[src/rtl/rx_block_sync_pkg.sv]
// Shared 64b/66b PCS definitions: sync-header codes, block-lock state encoding
// and the default lock-window sizes used by the receive path and its benches.
package rx_block_sync_pkg;

  localparam logic [1:0] SYNC_DATA = 2'b01;
  localparam logic [1:0] SYNC_CTRL = 2'b10;

  localparam int DEFAULT_SH_CNT_MAX   = 64;
  localparam int DEFAULT_SH_INVLD_MAX = 16;

  typedef enum logic [1:0] {
    ST_HUNT      = 2'd0,
    ST_SLIP_WAIT = 2'd1,
    ST_LOCKED    = 2'd2
  } sync_state_t;

  function automatic logic is_sync_header(input logic [1:0] hdr);
    return (hdr == SYNC_DATA) || (hdr == SYNC_CTRL);
  endfunction

endpackage

[src/rtl/rx_block_sync.sv]
// Block-lock controller: tests 66b sync headers, requests gearbox bit-slips until
// aligned, tracks block_lock and forwards blocks to the decoder while locked.
module rx_block_sync
  import rx_block_sync_pkg::*;
#(
  parameter int PCS_DATA_WIDTH = 64,
  parameter int SH_CNT_MAX     = DEFAULT_SH_CNT_MAX,
  parameter int SH_INVLD_MAX   = DEFAULT_SH_INVLD_MAX,
  parameter int SLIP_WAIT      = 4
) (
  input  logic                      clk,
  input  logic                      rst,
  input  logic [PCS_DATA_WIDTH-1:0] in_encoded_data,
  input  logic [1:0]                in_encoded_header,
  input  logic                      in_encoded_valid,
  output logic                      out_slip,
  output logic                      out_block_lock,
  output logic [PCS_DATA_WIDTH-1:0] out_encoded_data,
  output logic [1:0]                out_encoded_header,
  output logic                      out_encoded_valid,
  output logic [7:0]                out_lock_loss_count
);

  localparam int CNT_W  = $clog2(SH_CNT_MAX + 1);
  localparam int INV_W  = $clog2(SH_INVLD_MAX + 1);
  localparam int WAIT_W = (SLIP_WAIT > 0) ? $clog2(SLIP_WAIT + 1) : 1;

  localparam logic [CNT_W-1:0]  CNT_MAX_V  = CNT_W'(SH_CNT_MAX);
  localparam logic [INV_W-1:0]  INV_MAX_V  = INV_W'(SH_INVLD_MAX);
  localparam logic [WAIT_W-1:0] WAIT_LOAD  = WAIT_W'(SLIP_WAIT);

  sync_state_t               state_reg, state_next;
  logic [CNT_W-1:0]          sh_cnt_reg, sh_cnt_next;
  logic [INV_W-1:0]          sh_invld_cnt_reg, sh_invld_cnt_next;
  logic [WAIT_W-1:0]         wait_cnt_reg, wait_cnt_next;
  logic                      slip_reg, slip_next;
  logic                      lock_reg, lock_next;
  logic [7:0]                loss_cnt_reg, loss_cnt_next;
  logic [PCS_DATA_WIDTH-1:0] data_reg;
  logic [1:0]                header_reg;
  logic                      valid_reg;

  logic             hdr_ok;
  logic             tested;
  logic [CNT_W-1:0] sh_cnt_inc;
  logic [INV_W-1:0] invld_inc;
  logic             hunt_slip;
  logic             hunt_lock;
  logic             lock_fail;
  logic             window_end;
  logic             wait_done;

  assign hdr_ok     = is_sync_header(in_encoded_header);
  assign tested     = in_encoded_valid && (state_reg != ST_SLIP_WAIT);
  assign sh_cnt_inc = sh_cnt_reg + CNT_W'(1);
  assign invld_inc  = sh_invld_cnt_reg + {{(INV_W-1){1'b0}}, ~hdr_ok};

  assign hunt_slip  = tested && (state_reg == ST_HUNT) && !hdr_ok;
  assign hunt_lock  = tested && (state_reg == ST_HUNT) && hdr_ok && (sh_cnt_inc == CNT_MAX_V);
  // Lock loss takes priority over the window wrap when both land on one header.
  assign lock_fail  = tested && (state_reg == ST_LOCKED) && !hdr_ok && (invld_inc == INV_MAX_V);
  assign window_end = tested && (state_reg == ST_LOCKED) && !lock_fail && (sh_cnt_inc == CNT_MAX_V);
  assign wait_done  = (state_reg == ST_SLIP_WAIT) && (wait_cnt_reg <= WAIT_W'(1));

  always_ff @(posedge clk or negedge rst) begin
    if (!rst) begin
      state_reg        <= ST_HUNT;
      sh_cnt_reg       <= '0;
      sh_invld_cnt_reg <= '0;
      wait_cnt_reg     <= '0;
      slip_reg         <= 1'b0;
      lock_reg         <= 1'b0;
      loss_cnt_reg     <= '0;
      data_reg         <= '0;
      header_reg       <= '0;
      valid_reg        <= 1'b0;
    end else begin
      state_reg        <= state_next;
      sh_cnt_reg       <= sh_cnt_next;
      sh_invld_cnt_reg <= sh_invld_cnt_next;
      wait_cnt_reg     <= wait_cnt_next;
      slip_reg         <= slip_next;
      lock_reg         <= lock_next;
      loss_cnt_reg     <= loss_cnt_next;
      valid_reg        <= in_encoded_valid && lock_reg;
      if (in_encoded_valid) begin
        data_reg   <= in_encoded_data;
        header_reg <= in_encoded_header;
      end
    end
  end

  always_comb begin
    state_next = state_reg;
    case (state_reg)
      ST_HUNT: begin
        if (hunt_slip) begin
          state_next = ST_SLIP_WAIT;
        end else if (hunt_lock) begin
          state_next = ST_LOCKED;
        end
      end
      ST_SLIP_WAIT: begin
        if (wait_done) begin
          state_next = ST_HUNT;
        end
      end
      ST_LOCKED: begin
        if (lock_fail) begin
          state_next = ST_SLIP_WAIT;
        end
      end
      default: state_next = ST_HUNT;
    endcase
  end

  always_comb begin
    sh_cnt_next       = sh_cnt_reg;
    sh_invld_cnt_next = sh_invld_cnt_reg;
    wait_cnt_next     = wait_cnt_reg;
    slip_next         = 1'b0;
    lock_next         = lock_reg;
    loss_cnt_next     = loss_cnt_reg;

    if ((state_reg == ST_SLIP_WAIT) && (wait_cnt_reg != '0)) begin
      wait_cnt_next = wait_cnt_reg - WAIT_W'(1);
    end

    if (tested) begin
      sh_cnt_next = sh_cnt_inc;
      if (state_reg == ST_LOCKED) begin
        sh_invld_cnt_next = invld_inc;
      end
    end

    if (hunt_slip || lock_fail) begin
      slip_next         = 1'b1;
      sh_cnt_next       = '0;
      sh_invld_cnt_next = '0;
      wait_cnt_next     = WAIT_LOAD;
    end

    if (hunt_lock || window_end) begin
      sh_cnt_next       = '0;
      sh_invld_cnt_next = '0;
    end

    if (hunt_lock) begin
      lock_next = 1'b1;
    end

    if (lock_fail) begin
      lock_next = 1'b0;
      if (loss_cnt_reg != 8'hFF) begin
        loss_cnt_next = loss_cnt_reg + 8'd1;
      end
    end
  end

  assign out_slip            = slip_reg;
  assign out_block_lock      = lock_reg;
  assign out_encoded_data    = data_reg;
  assign out_encoded_header  = header_reg;
  assign out_encoded_valid   = valid_reg;
  assign out_lock_loss_count = loss_cnt_reg;

endmodule

[config.mk]
export PLATFORM = asap7
export DESIGN_NAME = rx_block_sync
export DESIGN_NICKNAME = d
export VERILOG_FILES = /design/src/rtl/rx_block_sync_pkg.sv /design/src/rtl/rx_block_sync.sv
export SDC_FILE = /design/constraint.sdc
export NUM_CORES = 1
export LEC_CHECK = 0
export ABC_AREA = 1
export ABC_CLOCK_PERIOD_IN_PS = 210
export BUFFER_PORTS_ARGS = -buffer_cell BUFx4_ASAP7_75t_R
export CAP_MARGIN = 20
export CORE_UTILIZATION = 49
export CORNER = BC
export CTS_BUF_LIST = BUFx4_ASAP7_75t_R BUFx8_ASAP7_75t_R
export DETAILED_ROUTE_END_ITERATION = 10
export PLACE_DENSITY = 0.79
export SLEW_MARGIN = 10
export SYNTH_ARGS = -nofsm -noshare
export SYNTH_HDL_FRONTEND = slang
export SYNTH_SLANG_ARGS = --single-unit
[constraint.sdc]
# times in ps, capacitances in fF
create_clock -name clk -period 210 [get_ports clk]
set_input_delay 10.5 -clock clk [delete_from_list [all_inputs] [get_ports clk]]
set_output_delay 10.5 -clock clk [all_outputs]
set_load 2 [all_outputs]
==> results of run 1 <==
[Yosys cell counts, types with 3 or more instances]
master       instances
AO21x1              71
OR2x2                4
NOR2x1              77
AND3x1               6
DFFASRHQNx1         94
OAI21x1             13
NAND2x1             26
INVx1               93
NAND3x1             13
XOR2x2              13
BUFx2               14
AOI21x1              3
[final timing paths]
kind                                        startpoint                      to  slack, ps
worst max-delay path                  in_encoded_valid    out_encoded_data[47]        -33
worst min-delay path                in_encoded_data[3]     out_encoded_data[3]          2
worst max register to register  out_lock_loss_count[1]  out_lock_loss_count[6]          8
worst min register to register  out_lock_loss_count[7]  out_lock_loss_count[7]         38
max in group asynchronous                          rst    out_encoded_data[45]        156
min in group asynchronous                          rst    out_encoded_data[29]          3
[cell type report]
class	count	area, sq um
flip-flops and latches	94	35.63
fillers	567	29.98
repair buffers	324	28.20
multi-input cells	238	23.71
inverters	95	4.184
tie cells	94	4.112
well taps	84	2.449
clock buffers	12	1.298
clock inverters	4	0.2624
[cell families (layout without fill, tap and decap cells)]
logic type,Yosys count,in the layout,share of synthesized area
buf+inv,112,435,0.08603
simple gates,134,134,0.1997
flops,94,94,0.5490
compound gates,89,89,0.1276
other cells,1,94,0.0006739
xor+xnor,15,15,0.03706
[power by group]
part           internal (uW)  switching [uW]
clock                    154             221
combinational            317             271
sequential               619            63.3
total                   1090             554
[layer usage]
| metal | vias to the layer above | part of all wire | global-route usage |
|---|---|---|---|
| M7 | - | 0 | 0 |
| M3 | 339 | 0.50 | 0.2161 |
| M6 | 0 | 0 | 0 |
| M5 | 0 | 0.055 | 0.04317 |
| M1 | 2067 | - | - |
| M2 | 2806 | 0.33 | 0.2233 |
| M4 | 95 | 0.11 | 0.02672 |
[critical path, delay by kind of cell]
family	cells	cell delay, ps
buffers and inverters	4	81
AO/OA/AOI/OAI	1	60
[repair_timing]
action,CTS,global route
setup endpoints to repair,0,9
endpoints found under the hold margin,104,11
hold buffers,156,11
setup buffers,0,2
gates resized for setup,0,1
[metrics by stage]
stage / hold slack [ps] / instances
finish: 1.759 / 945
global placement: 23.08 / 760
floorplan: -6.404 / 538
CTS: 0.1693 / 932
global route: -0.3101 / 945
detailed placement: 22.77 / 760
[placed cells by master, fill, tap and decap left out, types with 4 or more instances in the layout]
master       count
AND3x1           6
AO21x1          71
BUFx2          167
BUFx3            9
BUFx4          156
DFFASRHQNx1     94
INVx1           93
INVx2            4
NAND2x1         25
NAND3x1         13
NOR2x1          77
OAI21x1         13
OR2x2            4
TIEHIx1         94
XOR2x2          13
==> results by group, run 1 <==
Route
  • WL/cell: roughly 1.6 um
  • WL final: roughly 1.5 mm
  • DRT Pass-1 Iters: 5
  • Via density: 5.616
  • Post-route ant nets: 0
  • DRC: 0
  • 1st-iter DRT viols: 102
  • M2 WL: 506 um
  • Routed length on M3: 765 um
  • WL M4: 166 um
  • Vias after detailed routing: 5307

Yosys
  • Largest cells by area after synthesis: DFFASRHQNx1 55%, NOR2x1 10%, AO21x1 9.6%
  • Mapped Area: ~65 sq um
  • Cell count after synthesis: 445
  • Synth unique cells: 22
  • Sequential share of the synthesized area: 0.5490
  • Mapped Avg Cell Area: 0.1459 sq um
  • Async SR Flop Fraction: 1.000
  • Seq cells post-synth: 94
  • Synthesis Warnings: 1
  • Dominant synthesized flop cell: DFFASRHQNx1
  • Post-synth top area share: 0.5490
  • Synth area leader: DFFASRHQNx1

Worst hold path
  • Hold Path Class: input port to register
  • Hold path depth: 4

Floorplanning
  • Die H: 13.51 um
  • Starting Density: 0.5000
  • Die area: 182.5 sq um
  • Row cnt: 42
  • I/O Pins: 146
  • Core ar.: between 100 and 150 sq um
  • Die W: 13.51 um

Place
  • PortBufs: 145
  • RePlAce Congestion: 0.5505
  • DP Wirelength: around 1.0 mm
  • Placed Area: 85.88 sq um
  • Worst slack at placement: between 8 and 9 ps

Timing
  • Tcrit/Tclk final: 1.156
  • Fin. Hold Viols: 0
  • Fmax: about 4100 MHz
  • Slew HR: -0.3626
  • Unrepaired setup endpoints after global routing: no
  • Fin crit period: 242.8 ps
  • Setup WS post-layout: -32.84 ps
  • # setup viols final: 27
  • Clk_skew: 3.434 ps
  • Worst Tran Pin Value: approximately 440 ps
  • Final Slew Violations: 80
  • Setup tns final: -566.7 ps

Clock tree
  • Root Buffer: BUFx4
  • CTS sink count: 94
  • H-Tree Depth: 3
  • Clk buf depth: 2
  • Reg clk slew, reported paths: 20 ps
  • CTS tree: built
  • TritonCTS buffer count: 9
  • Latest clock arrival within the worst-skew pair: between 40 and 50 ps

Job
  • Max_cap viols: 0

GRT
  • Gr ovfl total: 0
  • All-Layer GR Usage: 0.1037
  • Largest net degree at the start of global routing: 125
  • First-pass GRT wire length: 2.423 mm
  • Vias in the first global route: 5230

Finish
  • Area grow syn2layout: 53.82%
  • Number of diodes: 0
  • Number of flip-flops in the largest register: 64
  • Fin nets: 925
  • Util after Layout: 0.7691
  • Fraction of layout cells with a size suffix above 1: 0.4274
  • Post-route design area: 99.84 sq um

Status
  • Failing checks: slew limit, setup timing
  • Run status: complete, but fails checks

Power
  • Power per Cell Area: 16480 nW/um^2
  • Design Power: ~1600 uW
  • Leakage power: 0.04856 uW
  • Max IR drop VDD: 7.181 mV

Worst setup path
  • Critical path arrival: ~290 ps
  • WP data required: 254 ps
  • CP startpoint kind: input port
  • CP Capture Type: register
  • Worst-path cell chain: BUFx2, BUFx4, BUFx6f, AO21x1, BUFx2
  • Worst Path Max Fanout: between 100 and 150
  • Crit-path slowest cell: AO21x1
  • Most used cell, CP: BUFx2
  • Setup Crit Path Kind: input port to register
  • R2R depth: 10
  • Max stage delay on crit path: 60 ps
No activity file was read; power rests on OpenSTA's default activity.
==> run 2, diff against run 1 <==
--- a/config.mk
+++ b/config.mk
@@ -5,15 +5,16 @@
 export SDC_FILE = /design/constraint.sdc
 export NUM_CORES = 1
 export LEC_CHECK = 0
-export ABC_AREA = 1
-export ABC_CLOCK_PERIOD_IN_PS = 210
+export ABC_AREA = 0
+export ABC_CLOCK_PERIOD_IN_PS = 250
 export BUFFER_PORTS_ARGS = -buffer_cell BUFx4_ASAP7_75t_R
 export CAP_MARGIN = 20
-export CORE_UTILIZATION = 49
+export CORE_UTILIZATION = 54
 export CORNER = BC
 export CTS_BUF_LIST = BUFx4_ASAP7_75t_R BUFx8_ASAP7_75t_R
+export CTS_CLUSTER_DIAMETER = 15
 export DETAILED_ROUTE_END_ITERATION = 10
-export PLACE_DENSITY = 0.79
+export PLACE_DENSITY = 0.83
 export SLEW_MARGIN = 10
 export SYNTH_ARGS = -nofsm -noshare
 export SYNTH_HDL_FRONTEND = slang
==> constraint.sdc (replaced) <==
# times in ps, capacitances in fF
create_clock -name clk -period 250 [get_ports clk]
set_input_delay 12.5 -clock clk [delete_from_list [all_inputs] [get_ports clk]]
set_output_delay 12.5 -clock clk [all_outputs]
set_load 2 [all_outputs]
==> run 2 against run 1 <==
Setup slack better by 65 ps. Sequential share of layout area is 2.3 points higher. Die area is 11% lower. Largest cell class unchanged. The run now ends clean. Highest routed layer unchanged. Utilization is 6.5 points higher. Clock-buffer cell count stayed put. Clock power is 16% lower.
==> results by group, run 2 <==
Timing
  • Fin. Hold Viols: 0
  • Setup tns final: 0 ps
  • Clk_skew: 4.189 ps
  • Final Slew Violations: 0
  • Hold_ws: about 2.9 ps
  • Worst Tran Pin Value: around 180 ps
  • Fin crit period: 217.8 ps
  • Unrepaired setup endpoints after global routing: no
  • # setup viols final: 0
  • Slew HR: 0.4335
  • Setup WS post-layout: 32.22 ps
  • Tcrit/Tclk final: 0.8711
  • Fmax: 4592 MHz

Finish
  • Most frequent cells in the layout: 156 x BUFx4, 140 x BUFx2, 94 x DFFASRHQNx1, 94 x TIEHIx1, 88 x INVx1
  • Fillers: 468
  • Most common cell after layout, fill and taps aside: BUFx4
  • Number of flip-flops in the largest register: 64
  • Fraction of layout cells with a size suffix above 1: 0.4211
  • Area grow syn2layout: 50.88%
  • Fin nets: 862
  • Sequential standard cell area: between 30 and 40 sq um
  • Area of the multi-input gates: 21.20 sq um
  • Number of diodes: 0

Place
  • DP Wirelength: ~940 um
  • Worst slack at placement: 37.12 ps
  • RePlAce Congestion: roughly 0.55
  • PortBufs: around 150

Yosys
  • Largest cells by area after synthesis: DFFASRHQNx1 57%, AO21x1 9.6%, NOR2x1 9.4%
  • Commonest cells in the netlist: 94 x DFFASRHQNx1, 88 x INVx1, 68 x AO21x1, 67 x NOR2x1, 16 x BUFx2
  • Cell count after synthesis: 421
  • Seq cells post-synth: 94
  • Post-synth top area share: 0.5728
  • Mapped Avg Cell Area: 0.1478 sq um
  • Sequential share of the synthesized area: 0.5728
  • Synthesis Warnings: 1
  • Dominant synthesized flop cell: DFFASRHQNx1
  • Async SR Flop Fraction: 1.000
  • Synth area leader: DFFASRHQNx1
  • Mapped Area: approximately 62 sq um
  • Synth unique cells: 30
  • Count leader, synth: DFFASRHQNx1

Power
  • Switch Pwr: 425.0 uW
  • Flop pwr share: 0.441
  • Combinational share of power: 0.316
  • Power Internal: slightly below 900 uW
  • Max IR drop VDD: 6.808 mV
  • Sw Share: 0.3258
  • Leakage power: 0.04431 uW
  • Clock share of power: 0.242
  • Power per Cell Area: 13900 nW/um^2

Floorplanning
  • Die area: 162.1 sq um
  • Die W: 12.73 um
  • Starting Density: 0.5526
  • Row cnt: 39
  • Die H: 12.73 um
  • I/O Pins: around 150
  • Core ar.: 112.6 sq um

Worst setup path
  • Crit-path slowest cell: DFFASRHQNx1
  • Worst Path Max Fanout: 6
  • CP startpoint kind: register
  • Worst-path cell chain: OR5x1, OR5x1, OA211x2, OA211x2, AO21x1
  • R2R depth: 5
  • WP data required: a little under 300 ps
  • R2R Setup Slk: 32 ps
  • Reg-to-Reg Start: sh_cnt_reg[0]
  • CP delay by family, top: simple AND/OR/NAND/NOR gates
  • CP Capture Type: register
  • Reg-to-Reg End: sh_invld_cnt_reg[3]
  • Critical path arrival: about 260 ps
  • Max stage delay on crit path: 59 ps
  • Setup Crit Path Kind: register to register
  • Crit path buf inv count: 0

Route
  • WL M4: about 170 um
  • WL/cell: 1.668 um
  • M2 WL: 473 um
  • DRC: 0
  • WL final: 1.461 mm
  • Top layer in use: M5
  • Routed length on M3: 748 um
  • Via density: 5.897
  • Post-route ant nets: 0
  • DRT Pass-1 Iters: 3
  • Vias after detailed routing: 5166
  • 1st-iter DRT viols: around 140

Clock tree
  • CTS tree: built
  • Clk buf depth: 2
  • H-Tree Depth: 3
  • TritonCTS buffer count: 9
  • Root Buffer: BUFx4
  • Cts repair resizes: 0
  • CTS sink count: 94
  • Latest clock arrival within the worst-skew pair: 49 ps
  • Reg clk slew, reported paths: 21 ps

Worst hold path
  • Hold Path Sink: out_encoded_data[13]
  • Hold Path Class: input port to register
  • HP Start: in_encoded_data[13]
  • Hold path depth: 4

GRT
  • Gr ovfl total: 0
  • Vias in the first global route: 4912
  • First-pass GRT wire length: ~2.3 mm
  • Largest net degree at the start of global routing: 105
  • All-Layer GR Usage: 0.1109

Status
  • Run status: finished clean

Job
  • Max_cap viols: 0
run 2: cell types whose count changed in the layout (fill, tap and decap cells not counted), sizes merged, moves of 4 or more:
cell | previous run | this run
NOR2 | 79 | 67
BUF | 336 | 299
INV | 99 | 92
OR3 | 0 | 8
XOR2 | 13 | 4
OAI21 | 13 | 8
NAND3 | 13 | 1
AND2 | 2 | 8
OR5 | 0 | 4
OR4 | 2 | 8
XNOR2 | 2 | 8
NAND2 | 26 | 8
OA211 | 0 | 4
run 2: what timing repair did:
item	4_1_cts	5_1_grt
hold buffers	136	4
hold endpoints to repair	67	13
setup buffers	0	0
run 2: cell type report:
class                           instances  area share
Multi-Input combinational cell        219      0.2258
Tap cell                               78     0.02423
Inverter                               88     0.04101
Clock inverter                          4    0.002796
Timing Repair Buffer                  287      0.2689
Clock buffer                           12     0.01382
Sequential cell                        94      0.3796
Tie cell                               94     0.04380
run 2: worst reg2reg max path: stages, from the launching register on:
cell and delay, ps:
DFFASRHQNx1 59, OR5x1 44, OR5x1 37, OA211x2 29, OA211x2 28, AO21x1 15
run 2: cells by family (layout without fill, tap and decap cells):
logic type	count (synthesis)	in the layout	synth area share
other cells	1	94	0.0007031
buf+inv	107	391	0.08577
compound gates	86	86	0.1282
xor+xnor	12	12	0.03187
flops	94	94	0.5728
simple gates	121	121	0.1807
run 2: worst max path at each step:
stage,cells past startpoint,to,slack (ps),start
5_1_grt,5,sh_invld_cnt_reg[3],30,sh_cnt_reg[0]
6_report,5,sh_invld_cnt_reg[3],32,sh_cnt_reg[0]
3_3_place_gp,5,sh_invld_cnt_reg[0],40,sh_cnt_reg[0]
2_1_floorplan,5,sh_invld_cnt_reg[0],45,sh_cnt_reg[0]
3_5_place_dp,5,sh_invld_cnt_reg[0],37,sh_cnt_reg[0]
4_1_cts,5,sh_invld_cnt_reg[0],34,sh_cnt_reg[0]
run 2: per-stage QoR:
stage	utilization	area, sq um	total power (uW)	cells
floorplan	-	66.28	807.8	514
global placement	0.7292	82.10	938.5	720
detailed placement	0.7292	82.10	945.7	720
CTS	0.8311	93.57	1298	872
global route	0.8337	93.87	1343	876
finish	0.8337	93.87	1305	876
run 2: routing by layer:
metal | up-vias | GRT usage
M3 | 412 | 0.2326
M7 | - | 0
M5 | 0 | 0.03908
M4 | 95 | 0.03247
M2 | 2714 | 0.2407
M1 | 1945 | -
M6 | 0 | 0
run 2: power groups by stage:
stage	Combinational [uW]	Sequential, uW	Clock (uW)
after detailed placement	358	587	0
final	413	576	316
after floorplan	233	575	0
after global placement	354	584	0
after global routing	429	580	334
after CTS	407	575	316
==> run 3, diff against run 2 <==
--- a/config.mk
+++ b/config.mk
@@ -14,6 +14,7 @@
 export CTS_BUF_LIST = BUFx4_ASAP7_75t_R BUFx8_ASAP7_75t_R
 export CTS_CLUSTER_DIAMETER = 15
 export DETAILED_ROUTE_END_ITERATION = 10
+export GPL_TIMING_DRIVEN = 0
 export PLACE_DENSITY = 0.83
 export SLEW_MARGIN = 10
 export SYNTH_ARGS = -nofsm -noshare
==> run 3 against run 2 <==
Critical path depth did not move. Global-route usage rose by 0.89 points. Clock-buffer cell count rose by 3. Clock skew fell by 1.3 ps. Wire length rose by 7.4%. Cell area rose by 0.79%. Hold slack got worse by 0.34 ps. Sequential share of layout area fell by 0.30 points. Combinational power rose by 3%. Non-clock buffer count rose by 9. Maximum frequency fell by 0.11%. Utilization rose by 0.66 points.
==> results by group, run 3 (synthesized netlist as in run 2, its figures left out) <==
Status
  • Run status: finished clean

Finish
  • Area grow syn2layout: 52.07%
  • Fraction of layout cells with a size suffix above 1: 0.4275
  • Most common cell after layout, fill and taps aside: BUFx4
  • Most frequent cells in the layout: 158 x BUFx4, 149 x BUFx2, 94 x DFFASRHQNx1, 94 x TIEHIx1, 88 x INVx1
  • Number of flip-flops in the largest register: 64
  • Fillers: 411
  • Number of diodes: 0
  • Fin nets: about 870

Route
  • Via density: ~6
  • WL/cell: ~1.8 um
  • Post-route ant nets: 0
  • Vias after detailed routing: 5298
  • 1st-iter DRT viols: 97
  • DRC: 0
  • WL final: 1.569 mm
  • DRT Pass-1 Iters: 4

Clock tree
  • H-Tree Depth: 3
  • CTS tree: built
  • Latest clock arrival within the worst-skew pair: 48 ps
  • TritonCTS buffer count: 9
  • Reg clk slew, reported paths: 19 ps
  • Root Buffer: BUFx4
  • CTS sink count: 94
  • Cts repair resizes: 0
  • Clk buf depth: 2

Worst setup path
  • Crit path buf inv count: 0
  • R2R Setup Slk: 32 ps
  • Crit-path slowest cell: DFFASRHQNx1
  • Setup Crit Path Kind: register to register
  • Max stage delay on crit path: 59 ps
  • CP delay by family, top: simple AND/OR/NAND/NOR gates
  • CP startpoint kind: register
  • WP data required: 294 ps
  • Critical path arrival: roughly 260 ps
  • Worst Path Max Fanout: 6
  • CP Capture Type: register
  • Worst-path cell chain: OR5x1, OR5x1, OA211x2, AND2x2, OA211x2

Power
  • Max IR drop VDD: ~7.1 mV
  • Sw Share: 0.3178
  • Design Power: about 1300 uW
  • Leakage power: about 0.045 uW
  • Power Internal: 903.8 uW
  • Switch Pwr: 421.1 uW
  • Flop pwr share: 0.431
  • Power per Cell Area: 14000 nW/um^2
  • Combinational share of power: 0.320
  • Clock share of power: 0.248

Job
  • Max_cap viols: 0

GRT
  • First-pass GRT wire length: between 2 and 3 mm
  • Gr ovfl total: 0
  • All-Layer GR Usage: 0.1198
  • Vias in the first global route: 5216
  • Largest net degree at the start of global routing: 95

Floorplanning
  • I/O Pins: ~150
  • Die W: around 13 um
  • Die area: 162.1 sq um
  • Core ar.: 112.6 sq um
  • Die H: 12.73 um
  • Row cnt: 39
  • Starting Density: 0.5526

Timing
  • Final Slew Violations: 0
  • Unrepaired setup endpoints after global routing: no
  • Slew HR: 0.4408
  • Fmax: 4587 MHz
  • Tcrit/Tclk final: 0.8721
  • Clk_skew: about 2.9 ps
  • Hold_ws: 2.524 ps
  • Setup tns final: 0 ps
  • Fin. Hold Viols: 0
  • # setup viols final: 0
  • Worst Tran Pin Value: about 180 ps
  • Fin crit period: around 220 ps

Place
  • PortBufs: 144
  • DP Wirelength: 1.022 mm
  • RePlAce Congestion: 0.5639

Worst hold path
  • Hold Path Class: input port to async pin
-- run 3: changes by cell type in the layout (fill, tap and decap cells not counted), sizes merged --
cell	delta
INV	-3
BUF	+12
-- run 3: worst reg2reg max path: stages, from the launching register on --
cell         delay, ps
DFFASRHQNx1         59
OR5x1               43
OR5x1               37
OA211x2             30
AND2x2              18
OA211x2             27
-- run 3: per-layer routing --
layer	GRT usage	up-vias	wire length, um
M3	0.2567	424	820
M6	0	0	0
M1	-	1962	-
M7	0	-	0
M2	0.2586	2820	500
M5	0.04589	0	77
M4	0.02612	92	172
-- run 3: area by class of cell --
class / count / area, sq um / area share
Buffer: 19 / 1.487 / 0.01572
Clock buffer: 15 / 1.604 / 0.01695
Clock inverter: 1 / 0.05832 / 0.0006164
Inverter: 88 / 3.849 / 0.04068
Multi-Input combinational cell: 219 / 21.20 / 0.2241
Sequential cell: 94 / 35.63 / 0.3766
Tap cell: 78 / 2.274 / 0.02404
Tie cell: 94 / 4.112 / 0.04346
Timing Repair Buffer: 277 / 24.39 / 0.2578
-- run 3: through the flow --
step                  util  cells  setup slack (ps)  area (sq um)
finish              0.8403    885             31.97         94.61
global route        0.8403    885             27.69         94.61
CTS                 0.8403    885             32.70         94.61
detailed placement  0.7394    736             35.22         83.25
global placement    0.7394    736             37.48         83.25
floorplan                -    514             44.81         66.28
-- run 3: repair_timing --
action | CTS | global route
setup buffers | 0 | 0
endpoints found under the hold margin | 77 | 0
hold buffers | 133 | 0
-- run 3: path summary, 6_finish.rpt --
kind	startpoint	endpoint	cells after the start
worst max-delay path	sh_cnt_reg[0]	sh_invld_cnt_reg[0]	5
worst min-delay path	rst	out_encoded_data[21]	2
worst max register to register	sh_cnt_reg[0]	sh_invld_cnt_reg[0]	5
worst min register to register	wait_cnt_reg[2]	wait_cnt_reg[2]	1
max in group asynchronous	rst	out_lock_loss_count[3]	2
min in group clk	in_encoded_data[49]	out_encoded_data[49]	4
-- run 3: power groups by stage --
stage,combinational (uW),clock [uW],sequential [uW]
global route,439,348,575
global placement,366,0,579
detailed placement,372,0,582
CTS,420,330,570
floorplan,233,0,575
finish,424,329,571
